===== src/rtl/sample_history_delay_if.sv =====
// Stream bundle for sample_history_delay: accepted-sample input side and
// one-cycle-later history/difference output side.
interface sample_history_delay_if #(
  parameter int WIDTH    = 4,
  parameter int CHANNELS = 1,
  parameter int AW       = 4
);
  logic                            in_valid;
  logic [CHANNELS*WIDTH-1:0]       in_data;
  logic [AW-1:0]                   delay;
  logic                            out_valid;
  logic [CHANNELS*WIDTH-1:0]       out_prev;
  logic [CHANNELS*(WIDTH+1)-1:0]   out_diff;
  logic                            primed;

  modport master (
    output in_valid, in_data, delay,
    input  out_valid, out_prev, out_diff, primed
  );

  modport slave (
    input  in_valid, in_data, delay,
    output out_valid, out_prev, out_diff, primed
  );
endinterface


===== src/rtl/sample_history_delay.sv =====
// Per-lane ring-buffer history: for each accepted sample, returns the sample
// accepted `delay` valid-samples earlier plus the widened difference cur - prev.
module sample_history_delay #(
  parameter int WIDTH    = 4,
  parameter int DEPTH    = 8,
  parameter int CHANNELS = 1,
  parameter int AW       = $clog2(DEPTH+1)
) (
  input logic                 clk,
  input logic                 reset,
  sample_history_delay_if.slave bus
);

  localparam int PW = (DEPTH > 1) ? $clog2(DEPTH) : 1;
  localparam int LW = CHANNELS*WIDTH;
  localparam int DW = CHANNELS*(WIDTH+1);

  // Requested delay forced into the legal 1..DEPTH window.
  function automatic logic [AW-1:0] clamp_delay(input logic [AW-1:0] d);
    if (d == '0) return AW'(1);
    if (d > AW'(DEPTH)) return AW'(DEPTH);
    return d;
  endfunction

  // Ring index `back` entries behind ptr; DEPTH need not be a power of two.
  function automatic logic [PW-1:0] ring_back(input logic [PW-1:0] ptr,
                                              input logic [AW-1:0] back);
    logic [AW:0] p;
    logic [AW:0] b;
    p = (AW+1)'(ptr);
    b = (AW+1)'(back);
    if (p >= b) return PW'(p - b);
    return PW'(p + (AW+1)'(DEPTH) - b);
  endfunction

  function automatic logic signed [WIDTH:0] sub_ext(input logic signed [WIDTH-1:0] a,
                                                    input logic signed [WIDTH-1:0] b);
    logic signed [WIDTH:0] ae;
    logic signed [WIDTH:0] be;
    ae = a;
    be = b;
    return ae - be;
  endfunction

  logic [LW-1:0] ring [DEPTH];
  logic [PW-1:0] wr_ptr;
  logic [AW-1:0] fill;
  logic [AW-1:0] d_reg;

  logic [AW-1:0] eff_p0;
  logic          same_p0;
  logic [PW-1:0] rd_idx_p0;
  logic [PW-1:0] wr_ptr_nxt;
  logic [AW-1:0] fill_nxt;
  logic          primed_p0;
  logic [LW-1:0] prev_p0;
  logic [DW-1:0] diff_p0;

  logic          vld_p1;
  logic          primed_p1;
  logic [LW-1:0] prev_p1;
  logic [DW-1:0] diff_p1;

  // ---- stage p0: clamp, ring read (before this cycle's write), history qualification
  always_comb begin
    eff_p0     = clamp_delay(bus.delay);
    same_p0    = (eff_p0 == d_reg);
    rd_idx_p0  = ring_back(wr_ptr, eff_p0);
    primed_p0  = same_p0 && (fill >= eff_p0);
    prev_p0    = primed_p0 ? ring[rd_idx_p0] : '0;
    wr_ptr_nxt = (wr_ptr == PW'(DEPTH-1)) ? '0 : wr_ptr + PW'(1);
    if (!same_p0)
      fill_nxt = AW'(1);
    else if (fill >= AW'(DEPTH))
      fill_nxt = fill;
    else
      fill_nxt = fill + AW'(1);
  end

  for (genvar i = 0; i < CHANNELS; i++) begin : g_lane
    logic signed [WIDTH-1:0] cur_p0;
    logic signed [WIDTH-1:0] old_p0;
    assign cur_p0 = $signed(bus.in_data[i*WIDTH +: WIDTH]);
    assign old_p0 = $signed(prev_p0[i*WIDTH +: WIDTH]);
    assign diff_p0[i*(WIDTH+1) +: WIDTH+1] = sub_ext(cur_p0, old_p0);
  end

  // ---- stage p1: registered outputs and pointer/fill bookkeeping
  always_ff @(posedge clk) begin
    if (reset) begin
      vld_p1    <= 1'b0;
      primed_p1 <= 1'b0;
      prev_p1   <= '0;
      diff_p1   <= '0;
      wr_ptr    <= '0;
      fill      <= '0;
      d_reg     <= AW'(1);
    end else begin
      vld_p1 <= bus.in_valid;
      if (bus.in_valid) begin
        primed_p1 <= primed_p0;
        prev_p1   <= prev_p0;
        diff_p1   <= diff_p0;
        wr_ptr    <= wr_ptr_nxt;
        fill      <= fill_nxt;
        d_reg     <= eff_p0;
      end
    end
  end

  // Ring storage is left unreset; stale entries are hidden by fill.
  always_ff @(posedge clk) begin
    if (bus.in_valid && !reset)
      ring[wr_ptr] <= bus.in_data;
  end

  assign bus.out_valid = vld_p1;
  assign bus.out_prev  = prev_p1;
  assign bus.out_diff  = diff_p1;
  assign bus.primed    = primed_p1;

endmodule


===== src/flat_wrapper.sv =====
// flat-port wrapper written by rule: the top's interface ports become plain ports
module sample_history_delay_flat 
#(
  parameter int WIDTH    = 4,
  parameter int DEPTH    = 8,
  parameter int CHANNELS = 1,
  parameter int AW       = $clog2(DEPTH+1)
)
  (clk, reset, bus_in_valid, bus_in_data, bus_delay, bus_out_valid, bus_out_prev, bus_out_diff, bus_primed);
  sample_history_delay_if #(.WIDTH(WIDTH), .CHANNELS(CHANNELS), .AW(AW)) bus_i ();
  input logic clk;
  input logic reset;
  input wire logic [$bits(bus_i.in_valid)-1:0] bus_in_valid;
  input wire logic [$bits(bus_i.in_data)-1:0] bus_in_data;
  input wire logic [$bits(bus_i.delay)-1:0] bus_delay;
  output wire logic [$bits(bus_i.out_valid)-1:0] bus_out_valid;
  output wire logic [$bits(bus_i.out_prev)-1:0] bus_out_prev;
  output wire logic [$bits(bus_i.out_diff)-1:0] bus_out_diff;
  output wire logic [$bits(bus_i.primed)-1:0] bus_primed;
  assign bus_i.in_valid = bus_in_valid;
  assign bus_i.in_data = bus_in_data;
  assign bus_i.delay = bus_delay;
  assign bus_out_valid = bus_i.out_valid;
  assign bus_out_prev = bus_i.out_prev;
  assign bus_out_diff = bus_i.out_diff;
  assign bus_primed = bus_i.primed;
  sample_history_delay #(.WIDTH(WIDTH), .DEPTH(DEPTH), .CHANNELS(CHANNELS), .AW(AW)) u_core (.clk(clk), .reset(reset), .bus(bus_i));
endmodule

===== config.mk =====
export PLATFORM = ihp-sg13g2
export DESIGN_NAME = sample_history_delay_flat
export DESIGN_NICKNAME = d
export VERILOG_FILES = /design/src/rtl/sample_history_delay_if.sv /design/src/rtl/sample_history_delay.sv /design/src/flat_wrapper.sv
export SDC_FILE = /design/constraint.sdc
export NUM_CORES = 1
export LEC_CHECK = 0
export BUFFER_PORTS_ARGS = -buffer_cell sg13g2_buf_2
export CAP_MARGIN = 20
export CORE_MARGIN = 20
export CORE_UTILIZATION = 40
export CTS_CLUSTER_SIZE = 5
export DETAILED_ROUTE_END_ITERATION = 8
export PLACE_DENSITY = 0.67
export SETUP_SLACK_MARGIN = 0.4
export SLEW_MARGIN = 10
export SYNTH_ARGS = -nofsm -noshare
export SYNTH_HDL_FRONTEND = slang
export SYNTH_SLANG_ARGS = --single-unit

===== constraint.sdc =====
create_clock -name clk -period 2.4 [get_ports clk]
set_clock_uncertainty 0.1 [all_clocks]
set_input_delay 0.48 -clock clk [delete_from_list [all_inputs] [get_ports clk]]
set_output_delay 0.48 -clock clk [all_outputs]
set_load 0.02 [all_outputs]

* After elaboration in Yosys (flattened, before gate mapping)
Memories as Yosys holds them, arrays and structs flattened.
Cells that the tools add are included.
** Operators by class
- Add/subtract/negate cells :: 6
- Magnitude comparators :: 4
- Equal/unequal tests :: 3
- Multiplexer cells :: 16
- Reduce and logical (&&, ||, !) cells :: 5
** Operators with widths (count)
- $mux 4 :: 7
- $mux 3 :: 3
- $add 3x1->3 const B :: 2
- $mux 1 :: 6
- $sub 3x3->3 :: 2
- $sub 4x4->5 :: 1
- $add 4x1->4 const B :: 1
- $eq 4x4->1 :: 1
- $ge 3x4->1 :: 1
- $ge 4x4->1 :: 1
- $ge 4x4->1 const B :: 1
- $gt 4x4->1 const B :: 1
- $logic_not 4->1 :: 1
- $eq 3x3->1 const B :: 1
- $logic_and 1x1->1 :: 2
- $ne 2x2->1 const B :: 1
- $reduce_and 2->1 :: 1
- $logic_not 1->1 :: 1
** Storage, ports and cells
- Bits in registers :: 22
- Bits in writable memories :: 32
- Bits of input ports :: 11
- Memories :: 1
** Memory list
- u_core.ring :: words 8, bits a word 4, read ports 1, clocked after Yosys merged registers in 0, write ports 1, RTL line sample_history_delay.sv:45 : logic [LW-1:0] ring [DEPTH];

* Longest topological paths before layout
Gate-level depths: netlist (run 1).
An unclocked memory read counts as a cell.
- Depth after elaboration :: 11
- Depth in mapped cells :: 12
- Depth with buffers taken out :: 10

* Least setup slack after synthesis (run 1)
Ideal clock, no wire load.
- Path kind :: in2reg
- Start :: in bus_delay[0]
- End :: reg u_core.diff_p1[2], in the netlist u_core.bus.out_diff[2]
- Setup time :: 0.125 ns
- Arrival :: 2.035 ns
- Setup slack :: 0.141 ns
- Stages on the path :: 12
- Buffers on the path :: 2
- Cells stage by stage :: buf_8 nand2b_2 a221oi_1 or3_2 buf_8 a221oi_1 nor4_2 nand4_1 o21ai_1 nand4_1 nand3_1 nor2b_1
** Between the ends
- Longest elaborated chain between the ends :: 11
- Elaborated cells on any way between the ends :: 20
- Classes of those cells :: add/sub: 3; order compare: 3; eq/ne: 1; mux: 10; reduce/logical: 2; memory: 1
** Ends and longest elaborated chain
- start: declaration :: RTL line flat_wrapper.sv:15 : input wire logic [$bits(bus_i.delay)-1:0] bus_delay;
- $gt 4x4->1 :: RTL line sample_history_delay.sv:21 : if (d > AW'(DEPTH)) return AW'(DEPTH);
- $mux 1 (2 in a row) :: RTL line sample_history_delay.sv:21
- $mux 4 :: RTL line sample_history_delay.sv:22 : return d;
- $mux 4 * :: RTL line sample_history_delay.sv:21
- $ge 3x4->1 or $sub 3x3->3 (tied branches) :: RTL line sample_history_delay.sv:32 : if (p >= b) return PW'(p - b);
- $mux 1 or $mux 3 (tied branches) :: RTL line sample_history_delay.sv:32
- $mux 3 :: RTL line sample_history_delay.sv:33 : return PW'(p + (AW+1)'(DEPTH) - b);
- $mem_v2 8x4
- $mux 4 * :: RTL line sample_history_delay.sv:70 : prev_p0 = primed_p0 ? ring[rd_idx_p0] : '0;
- $sub 4x4->5 * :: RTL line sample_history_delay.sv:42 : return ae - be;
- end signal: assignment :: RTL line sample_history_delay.sv:103 : diff_p1 <= diff_p0;
- end: declaration :: RTL line sample_history_delay.sv:62 : logic [DW-1:0] diff_p1;
Mark *: on every way between the ends. The rest lies on a longest branch, timed or not. The select of a mux whose other input is x is not followed.
A chain may end at the register's enable or synchronous reset.

* Worst setup path after layout (run 1)
Same ends and word-level chain as after synthesis.

==> impl_metrics.json, run 1 <==
{
  "final_cell_area_um2": 6870,
  "crit_type": "primary input to flop",
  "p_comb_share_pct": 14.9,
  "synth_top_area_share_pct": 45.6,
  "path_max_fanout": 8,
  "drv_fanout": 0,
  "yosysMostFrequentCell": "dfrbpq_1",
  "antenna_found_initial": 0,
  "registers.top_by_ff_count": "u_core.ring",
  "slew_viol_final": 0,
  "dp_cells": 426,
  "syn2layout_area_growth_pct": 18.4,
  "wire_per_inst_um": 23.9,
  "largest_reg_flops": 32,
  "cts_root_buf": "buf_4",
  "final_cells": 461,
  "worstPathArrival_ns": 2.20,
  "die_x_um": 160,
  "wl_metal3_um": 4720,
  "yosysWarnings": 1,
  "place.gp.congestion": 0.488,
  "yosysTopAreaCell": "dfrbpq_1",
  "synth_area_per_cell_um2": 17.4,
  "cts_tree": "built",
  "tightest_slew_ns": 0.504,
  "fill_cells": 842,
  "cp.required_ns": 2.41,
  "net-switching-power_uw": 389,
  "grtUsageTotal_pct": 5.92,
  "maxCapViolations": 0,
  "synthTopCellsByCount": "54 x dfrbpq_1, 32 x mux2_1, 23 x o21ai_1",
  "nWellTaps": 0,
  "grt_pass1_wl_um": 17500,
  "synth_seq_cells": 54,
  "pwr-share-seq_pct": 68.8,
  "ys.flop_type": "dfrbpq_1",
  "num_io_pins": 22,
  "swShare_pct": 19.0,
  "drt_iter0_drc": 208,
  "io_buffers": 21,
  "rsz0062_at_grt": "true",
  "synth_cell_types": 33,
  "wl_metal2_um": 5690,
  "wl_metal4_um": 589,
  "holdBufCountCts": 0,
  "ys_seq_area_share_pct": 45.6,
  "place_area_um2": 6370,
  "intPower_uw": 1650,
  "wirelength_um": 11000,
  "crit_path_start_kind": "primary input",
  "leakagePower_uw": 0.480,
  "dr_total_vias": 2829,
  "cts_sinks": 54,
  "initial_core_util_pct": 41.3,
  "period_share_pct": 91.0,
  "power_frac_clock_pct": 16.3,
  "final_antenna_net_count": 0,
  "clkTransAtPathRegs_ns": 0.06,
  "die-area_um2": 25700,
  "hp-class": "flop to flop",
  "htreeDepth": 3,
  "fp.dieH_um": 160,
  "viasPerCell": 6.14,
  "antenna_cells": 0,
  "grt_max_degree": 9,
  "fin_crit_ns": 2.19,
  "outcome": "finished, final reports clean",
  "cellPowerDensity_nw_per_um2": 297,
  "final_layout_size_suffix_gt1_share_pct": 13.7,
  "final-setup-viol-count": 0,
  "max_freq_mhz": 458,
  "synthTopCellsByArea": "dfrbpq_1 46%, mux2_1 10%, o21ai_1 3.6%",
  "slew_headroom_pct": 79.9,
  "grt_pass1_vias": 2800,
  "overflow": 0,
  "hold_viol": 0,
  "endpoint_kind": "flop",
  "nets": 472,
  "clk_latency_ns": 0.24,
  "drcViolationCount": 0,
  "core_um2": 14100,
  "vdd_drop_max_uv": 2260,
  "row_count": 31,
  "syn_inst": 333,
  "first_pass_iters": 4,
  "clk_path_buf_depth": 2,
  "hpwl_um": 8340,
  "numCtsBuffers": 9,
  "synth_area_um2": 5800,
  "hold_slack_ns": 0.208
}
==> timing repair <==
item | 4_1_cts | 5_1_grt
setup endpoints to repair | 5 | 8
resized for setup | 10 | 12
pin swaps | 18 | 19
setup buffers | 15 | 9
==> cell families after synthesis <==
logic type | share of synthesized area [%]
AO/OA/AOI/OAI | 11.5
AND/OR/NAND/NOR | 22.1
multiplexers | 10.0
XOR/XNOR | 3.75
buffers and inverters | 6.88
flip-flops | 45.6
other | 0.125
==> metal layers <==
| layer | vias up | global-route usage, % | share of wire [%] |
|---|---|---|---|
| Metal1 | 1443 | - | - |
| Metal2 | 1286 | 15.3 | 52 |
| Metal3 | 98 | 9.07 | 43 |
| Metal4 | 2 | 0 | 5.3 |
| Metal5 | - | 0 | 0.31 |
==> stage by stage <==
step | total power [uW] | TNS (ns) | setup WS, ns | util (%)
detailed placement | 1690 | -0.000881 | -0.000881 | 45.3
floorplan | 1630 | 0 | 0.171 | -
finish | 2040 | 0 | 0.215 | 48.8
global placement | 1690 | 0 | 0.0537 | 45.3
global route | 2120 | 0 | 0.119 | 48.8
CTS | 2040 | 0 | 0.399 | 47.6
==> power by group through the flow <==
stage / logic (uW) / registers (uW) / clock network, uW
after global placement: 264 / 1420 / 0
after global routing: 332 / 1410 / 378
final: 304 / 1400 / 334
after detailed placement: 269 / 1420 / 0
after floorplan: 227 / 1410 / 0
after CTS: 285 / 1410 / 348
==> layout by cell type (no fill, tap or decap), types with 5 or more instances in the layout <==
cell type / count
and3_1: 6
dfrbpq_1: 54
inv_1: 17
buf_1: 47
nand2b_1: 10
buf_4: 11
or2_1: 6
buf_2: 33
o21ai_1: 23
tiehi: 54
a21o_1: 7
nand2_1: 12
and2_1: 5
a221oi_1: 13
xnor2_1: 11
nand3_1: 22
nor2_1: 19
nand4_1: 14
nor4_1: 7
nor2b_1: 8
a21oi_1: 13
mux2_1: 32
==> final cells by class <==
| cell class | instances | area, um2 | area share, % |
|---|---|---|---|
| Tie cell | 54 | 392 | 5.71 |
| Timing Repair Buffer | 87 | 831 | 12.1 |
| Sequential cell | 54 | 2650 | 38.5 |
| Clock buffer | 9 | 131 | 1.90 |
| Multi-Input combinational cell | 240 | 2770 | 40.4 |
| Inverter | 15 | 81.6 | 1.19 |
| Clock inverter | 2 | 10.9 | 0.159 |
==> critical path: stages <==
cell and delay (ns):
buf_16 0.05, and2_1 0.10, a221oi_1 0.09, buf_2 0.12
buf_1 0.07, o21ai_1 0.15, buf_4 0.17, buf_1 0.08
and3_1 0.12, nor3_1 0.04, nor4_2 0.10, buf_2 0.15
xor2_1 0.15, nand4_1 0.15, nand3_1 0.07, nor2b_1 0.10
==> worst paths after layout <==
check / startpoint / end / slack [ns] / depth (start not counted)
min reg2reg: u_core.ring[5][0] / u_core.ring[5][0] / 0.21 / 2
max reg2reg: u_core.wr_ptr[0] / u_core.bus.out_diff[2] / 0.26 / 15
min: u_core.ring[5][0] / u_core.ring[5][0] / 0.21 / 2
max: bus_delay[0] / u_core.bus.out_diff[2] / 0.21 / 16
Note: power is estimated with default switching activity, not from simulation.
==> run 2, diff against run 1 <==
--- a/config.mk
+++ b/config.mk
@@ -7,7 +7,8 @@
 export LEC_CHECK = 0
 export BUFFER_PORTS_ARGS = -buffer_cell sg13g2_buf_2
 export CAP_MARGIN = 20
-export CORE_MARGIN = 20
+export CORE_ASPECT_RATIO = 1.4
+export CORE_MARGIN = 22
 export CORE_UTILIZATION = 40
 export CTS_CLUSTER_SIZE = 5
 export DETAILED_ROUTE_END_ITERATION = 8
==> run 2 against run 1 <==
Effect of this change: highest routed layer is now Metal4; die area grew 5.6%; power increased by 8.7%; largest power group unchanged; via count increased by 0.67%; register-to-register slack better by 0.09 ns; cell count is 1.1% higher; utilization up 1.1 points.
==> impl_metrics.json, run 2 (synthesized netlist as in run 1, its figures left out) <==
{
  "outcome": "finished, final reports clean",
  "drcViolationCount": 0,
  "regArea_um2": 2650,
  "final_cell_area_um2": 7070,
  "final_core_util_pct": 49.9,
  "cts_tree": "built",
  "die-area_um2": 27200,
  "antenna_cells": 0,
  "tightest_slew_ns": 0.465,
  "path_max_fanout": 4,
  "holdBufCountCts": 0,
  "wirelength_um": 11100,
  "rsz0062_at_grt": "true",
  "reg2reg_to": "u_core.bus.out_diff[2]",
  "cts_sinks": 54,
  "core_um2": 14200,
  "crit_path_start_kind": "primary input",
  "cellPowerDensity_nw_per_um2": 314,
  "clk_path_buf_depth": 2,
  "io_buffers": 21,
  "antenna_found_initial": 0,
  "slew_headroom_pct": 81.5,
  "leakagePower_uw": 0.477,
  "slew_viol_final": 0,
  "post-place-ws_ns": -0.00710,
  "syn2layout_area_growth_pct": 21.8,
  "fin_crit_ns": 2.12,
  "largest_reg_flops": 32,
  "place.gp.congestion": 0.519,
  "period_share_pct": 88.3,
  "clk_latency_ns": 0.18,
  "hpwl_um": 8470,
  "grtUsageTotal_pct": 5.75,
  "dr_total_vias": 2848,
  "wire_per_inst_um": 23.8,
  "clkTransAtPathRegs_ns": 0.03,
  "dp_cells": 426,
  "fill_cells": 831,
  "htreeDepth": 3,
  "endpoint_kind": "flop",
  "hold_viol": 0,
  "final_antenna_net_count": 0,
  "drv_fanout": 0,
  "final-setup-viol-count": 0,
  "final_layout_size_suffix_gt1_share_pct": 14.6,
  "hp-class": "flop to flop",
  "cp.required_ns": 2.35,
  "maxCapViolations": 0,
  "multi_input_area_um2": 2780,
  "grt_pass1_vias": 2725,
  "overflow": 0,
  "whs_path_depth": 2,
  "registers.top_by_ff_count": "u_core.ring",
  "cts_root_buf": "buf_8",
  "drt_iter0_drc": 153,
  "worstPathArrival_ns": 2.07,
  "nWellTaps": 0,
  "initial_core_util_pct": 41.0,
  "first_pass_iters": 4,
  "grt_pass1_wl_um": 17500,
  "finalPower_uw": 2220,
  "crit_path_end": "u_core.bus.out_diff[2]",
  "viasPerCell": 6.11,
  "numCtsBuffers": 9,
  "nets": 477,
  "max_freq_mhz": 472,
  "timing.rr.start": "u_core.wr_ptr[0]",
  "final_cells": 466,
  "mostFrequentLayoutCells": "54 x dfrbpq_1, 54 x tiehi, 49 x buf_1",
  "rrSetupSlack_ns": 0.35,
  "die_x_um": 146,
  "row_count": 37,
  "min_from": "u_core.ring[5][0]",
  "crit_type": "primary input to flop",
  "vdd_drop_max_uv": 2680,
  "fp.dieH_um": 186,
  "place_area_um2": 6390,
  "worst_slack_ns": 0.281,
  "grt_max_degree": 9,
  "startpoint": "bus_delay[0]",
  "reg2regPathDepth": 12,
  "num_io_pins": 22
}
## run 2: worst min path at each step
stage                   endpoint  slack [ns]
5_1_grt        u_core.ring[5][0]        0.20
3_5_place_dp   u_core.ring[5][0]        0.18
4_1_cts        u_core.ring[5][0]        0.19
3_3_place_gp   u_core.ring[5][0]        0.18
6_report       u_core.ring[5][0]        0.19
2_1_floorplan  u_core.ring[5][0]        0.16
## run 2: what timing repair did
item                                    in CTS  in global routing
setup buffers                               18                 11
endpoints found under the setup margin       5                  7
gates cloned                                 0                  0
pin swaps                                   15                 18
resized for setup                           19                 14
## run 2: layer usage
metal   vias up  wire length [um]  global-route usage (%)
Metal5        -                 0                       0
Metal2     1300              6070                    16.2
Metal4        0               698                   0.280
Metal3       93              4300                    7.73
Metal1     1455                 -                       -
## run 2: cell type report
class,count,share of cell area (%)
Multi-Input combinational cell,240,39.4
Clock inverter,2,0.154
Inverter,15,1.18
Clock buffer,9,3.00
Sequential cell,54,37.4
Tie cell,54,5.55
Timing Repair Buffer,92,13.3
## run 2: stage by stage
stage	hold WS, ns	setup TNS, ns
after floorplan	0.163	0
after global placement	0.176	0
after detailed placement	0.177	-0.00710
after CTS	0.188	0
after global routing	0.200	0
final	0.187	0
## run 2: worst max-delay path, stage by stage
cell	delay, ns
buf_16	0.05
nand2b_2	0.08
buf_1	0.07
buf_2	0.09
a22oi_1	0.08
o21ai_1	0.18
buf_2	0.14
and2_2	0.14
a21oi_2	0.05
nor4_2	0.23
xor2_1	0.17
nand4_1	0.14
nand3_1	0.07
nor2b_1	0.11
## run 2: power breakdown
group | total, uW | switching [uW] | internal, uW
clock network | 492 | 213 | 278
logic | 317 | 155 | 161
registers | 1410 | 45.5 | 1370
==> run 3, diff against run 2 <==
--- a/config.mk
+++ b/config.mk
@@ -12,6 +12,7 @@
 export CORE_UTILIZATION = 40
 export CTS_CLUSTER_SIZE = 5
 export DETAILED_ROUTE_END_ITERATION = 8
+export GPL_TIMING_DRIVEN = 0
 export PLACE_DENSITY = 0.67
 export SETUP_SLACK_MARGIN = 0.4
 export SLEW_MARGIN = 10
==> constraint.sdc (replaced) <==
create_clock -name clk -period 2.3 [get_ports clk]
set_clock_uncertainty 0.1 [all_clocks]
set_input_delay 0.46 -clock clk [delete_from_list [all_inputs] [get_ports clk]]
set_output_delay 0.46 -clock clk [all_outputs]
set_load 0.02 [all_outputs]
==> run 3 against run 2 <==
Effect of this change: combinational power increased by 18%; power increased by 6.0%; cell area increased by 3.9%; sequential power increased by 4%; clock power increased by 4.5%; wire length increased by 9.2%; global-route usage increased by 0.59 points.
==> impl_metrics.json, run 3 (synthesized netlist as in run 1, its figures left out) <==
{
  "fin_crit_ns": 2.25,
  "rsz0062_at_grt": "true",
  "period_share_pct": 97.9,
  "wirelength_um": 12100,
  "net-switching-power_uw": 442,
  "largest_reg_flops": 32,
  "clk_latency_ns": 0.18,
  "crit_path_max_incr_delay_ns": 0.18,
  "final-setup-viol-count": 0,
  "row_count": 37,
  "crit_path_start_kind": "primary input",
  "io_buffers": 17,
  "clk_path_buf_depth": 2,
  "registers.top_by_ff_count": "u_core.ring",
  "initial_core_util_pct": 41.0,
  "critPathMostFrequentCell": "buf_16",
  "drt_iter0_drc": 235,
  "final_antenna_net_count": 0,
  "post-place-ws_ns": -0.666,
  "crit_path_top_delay_cell": "a221oi_1",
  "outcome": "finished, final reports clean",
  "max_freq_mhz": 444,
  "path_max_fanout": 7,
  "cts_root_buf": "buf_8",
  "hpwl_um": 9320,
  "grt_max_degree": 9,
  "cpLargestDelayFamily": "compound AO/OA/AOI/OAI gates",
  "crit_chain": "buf_16, buf_16, nand2b_2, a221oi_1, buf_2, o21ai_1, buf_2, buf_8, buf_16, a221oi_1, nor4_2, nand4_1, buf_4, a21o_1, nand3_1, a21o_1, nand3_1",
  "wl_metal4_um": 1280,
  "tightest_slew_ns": 0.592,
  "dr.max_layer_used": "Metal4",
  "pwr-share-seq_pct": 62.3,
  "place.gp.congestion": 0.504,
  "htreeDepth": 3,
  "drcViolationCount": 0,
  "grt_pass1_vias": 2786,
  "fp.dieH_um": 186,
  "vdd_drop_max_uv": 2320,
  "worstPathArrival_ns": 2.21,
  "first_pass_iters": 4,
  "slew_viol_final": 0,
  "slew_headroom_pct": 76.4,
  "worst_slack_ns": 0.0485,
  "crit_type": "primary input to flop",
  "place_area_um2": 6520,
  "path_buf_inv": 7,
  "grtUsageTotal_pct": 6.34,
  "cts_tree": "built",
  "dr_total_vias": 2848,
  "finalPower_uw": 2350,
  "power_frac_clock_pct": 21.8,
  "hp-class": "flop to flop",
  "wl_metal3_um": 4320,
  "wire_per_inst_um": 25.7,
  "hold_viol": 0,
  "die-area_um2": 27200,
  "num_io_pins": 22,
  "antenna_cells": 0,
  "final_layout_size_suffix_gt1_share_pct": 17.0,
  "viasPerCell": 6.05,
  "grt_pass1_wl_um": 18600,
  "p_comb_share_pct": 15.8,
  "clkTransAtPathRegs_ns": 0.03,
  "core_um2": 14200,
  "wl_metal2_um": 6490,
  "numCtsBuffers": 9,
  "syn2layout_area_growth_pct": 26.5,
  "holdBufCountCts": 0,
  "die_x_um": 146,
  "cellPowerDensity_nw_per_um2": 321,
  "nWellTaps": 0,
  "maxCapViolations": 0,
  "endpoint_kind": "flop",
  "cts_sinks": 54,
  "overflow": 0,
  "antenna_found_initial": 0,
  "leakagePower_uw": 0.466,
  "drv_fanout": 0,
  "intPower_uw": 1910,
  "final_cell_area_um2": 7340,
  "cp.required_ns": 2.26,
  "mostFrequentLayoutCells": "54 x dfrbpq_1, 54 x tiehi, 43 x buf_1",
  "nets": 482,
  "swShare_pct": 18.8
}
run 3: changes by cell type in the layout (fill, tap and decap cells not counted), sizes merged:
cell	before	now
dlygate4sd1	0	1
buf	101	105
run 3: power by group through the flow:
stage	sequential (uW)	combinational [uW]	clock [uW]
final	1470	373	514
after CTS	1470	361	531
after global placement	1480	295	0
after global routing	1480	403	556
after floorplan	1470	237	0
after detailed placement	1480	314	0
run 3: per-layer routing:
metal,global-route usage (%),up-vias
Metal4,0.946,0
Metal3,7.62,137
Metal2,18.5,1242
Metal1,-,1469
Metal5,0,-
run 3: stage by stage:
step | hold slack, ns | setup TNS (ns) | util, % | cells
2_1_floorplan | 0.163 | 0 | - | 386
3_3_place_gp | 0.176 | -1.34 | 44.9 | 403
3_5_place_dp | 0.179 | -3.75 | 46.0 | 425
4_1_cts | 0.189 | 0 | 50.9 | 466
5_1_grt | 0.201 | -0.0890 | 51.8 | 471
6_report | 0.189 | 0 | 51.8 | 471
run 3: worst paths after layout:
kind                           from                     end  slack [ns]  cells after the start
setup / recovery       bus_delay[0]  u_core.bus.out_diff[3]        0.05                     17
hold / removal    u_core.ring[5][0]       u_core.ring[5][0]        0.19                      2
setup reg to reg   u_core.wr_ptr[0]  u_core.bus.out_diff[3]        0.13                     17
hold reg to reg   u_core.ring[5][0]       u_core.ring[5][0]        0.19                      2
run 3: cell type report:
cell class                 instances  area [um2]
fill                             823        6830
multi-input combinational        240        2810
sequential                        54        2650
timing repair buffer              74         840
tie                               54         392
buffer                            23         348
clock buffer                       9         212
inverter                          15        83.5
clock inverter                     2        10.9
run 3: repair_timing:
| action | in CTS | in global routing |
|---|---|---|
| resized for setup | 38 | 10 |
| endpoints found under the setup margin | 10 | 16 |
| pin swaps | 27 | 16 |
| setup buffers | 30 | 5 |
| endpoints found under the hold margin | 0 | 0 |
| cloned | 0 | 0 |
run 3: worst min-delay path, cell delays in order, from the launching register on:
cell,delay (ns)
dfrbpq_1,0.18
nand2_1,0.04
o21ai_1,0.04
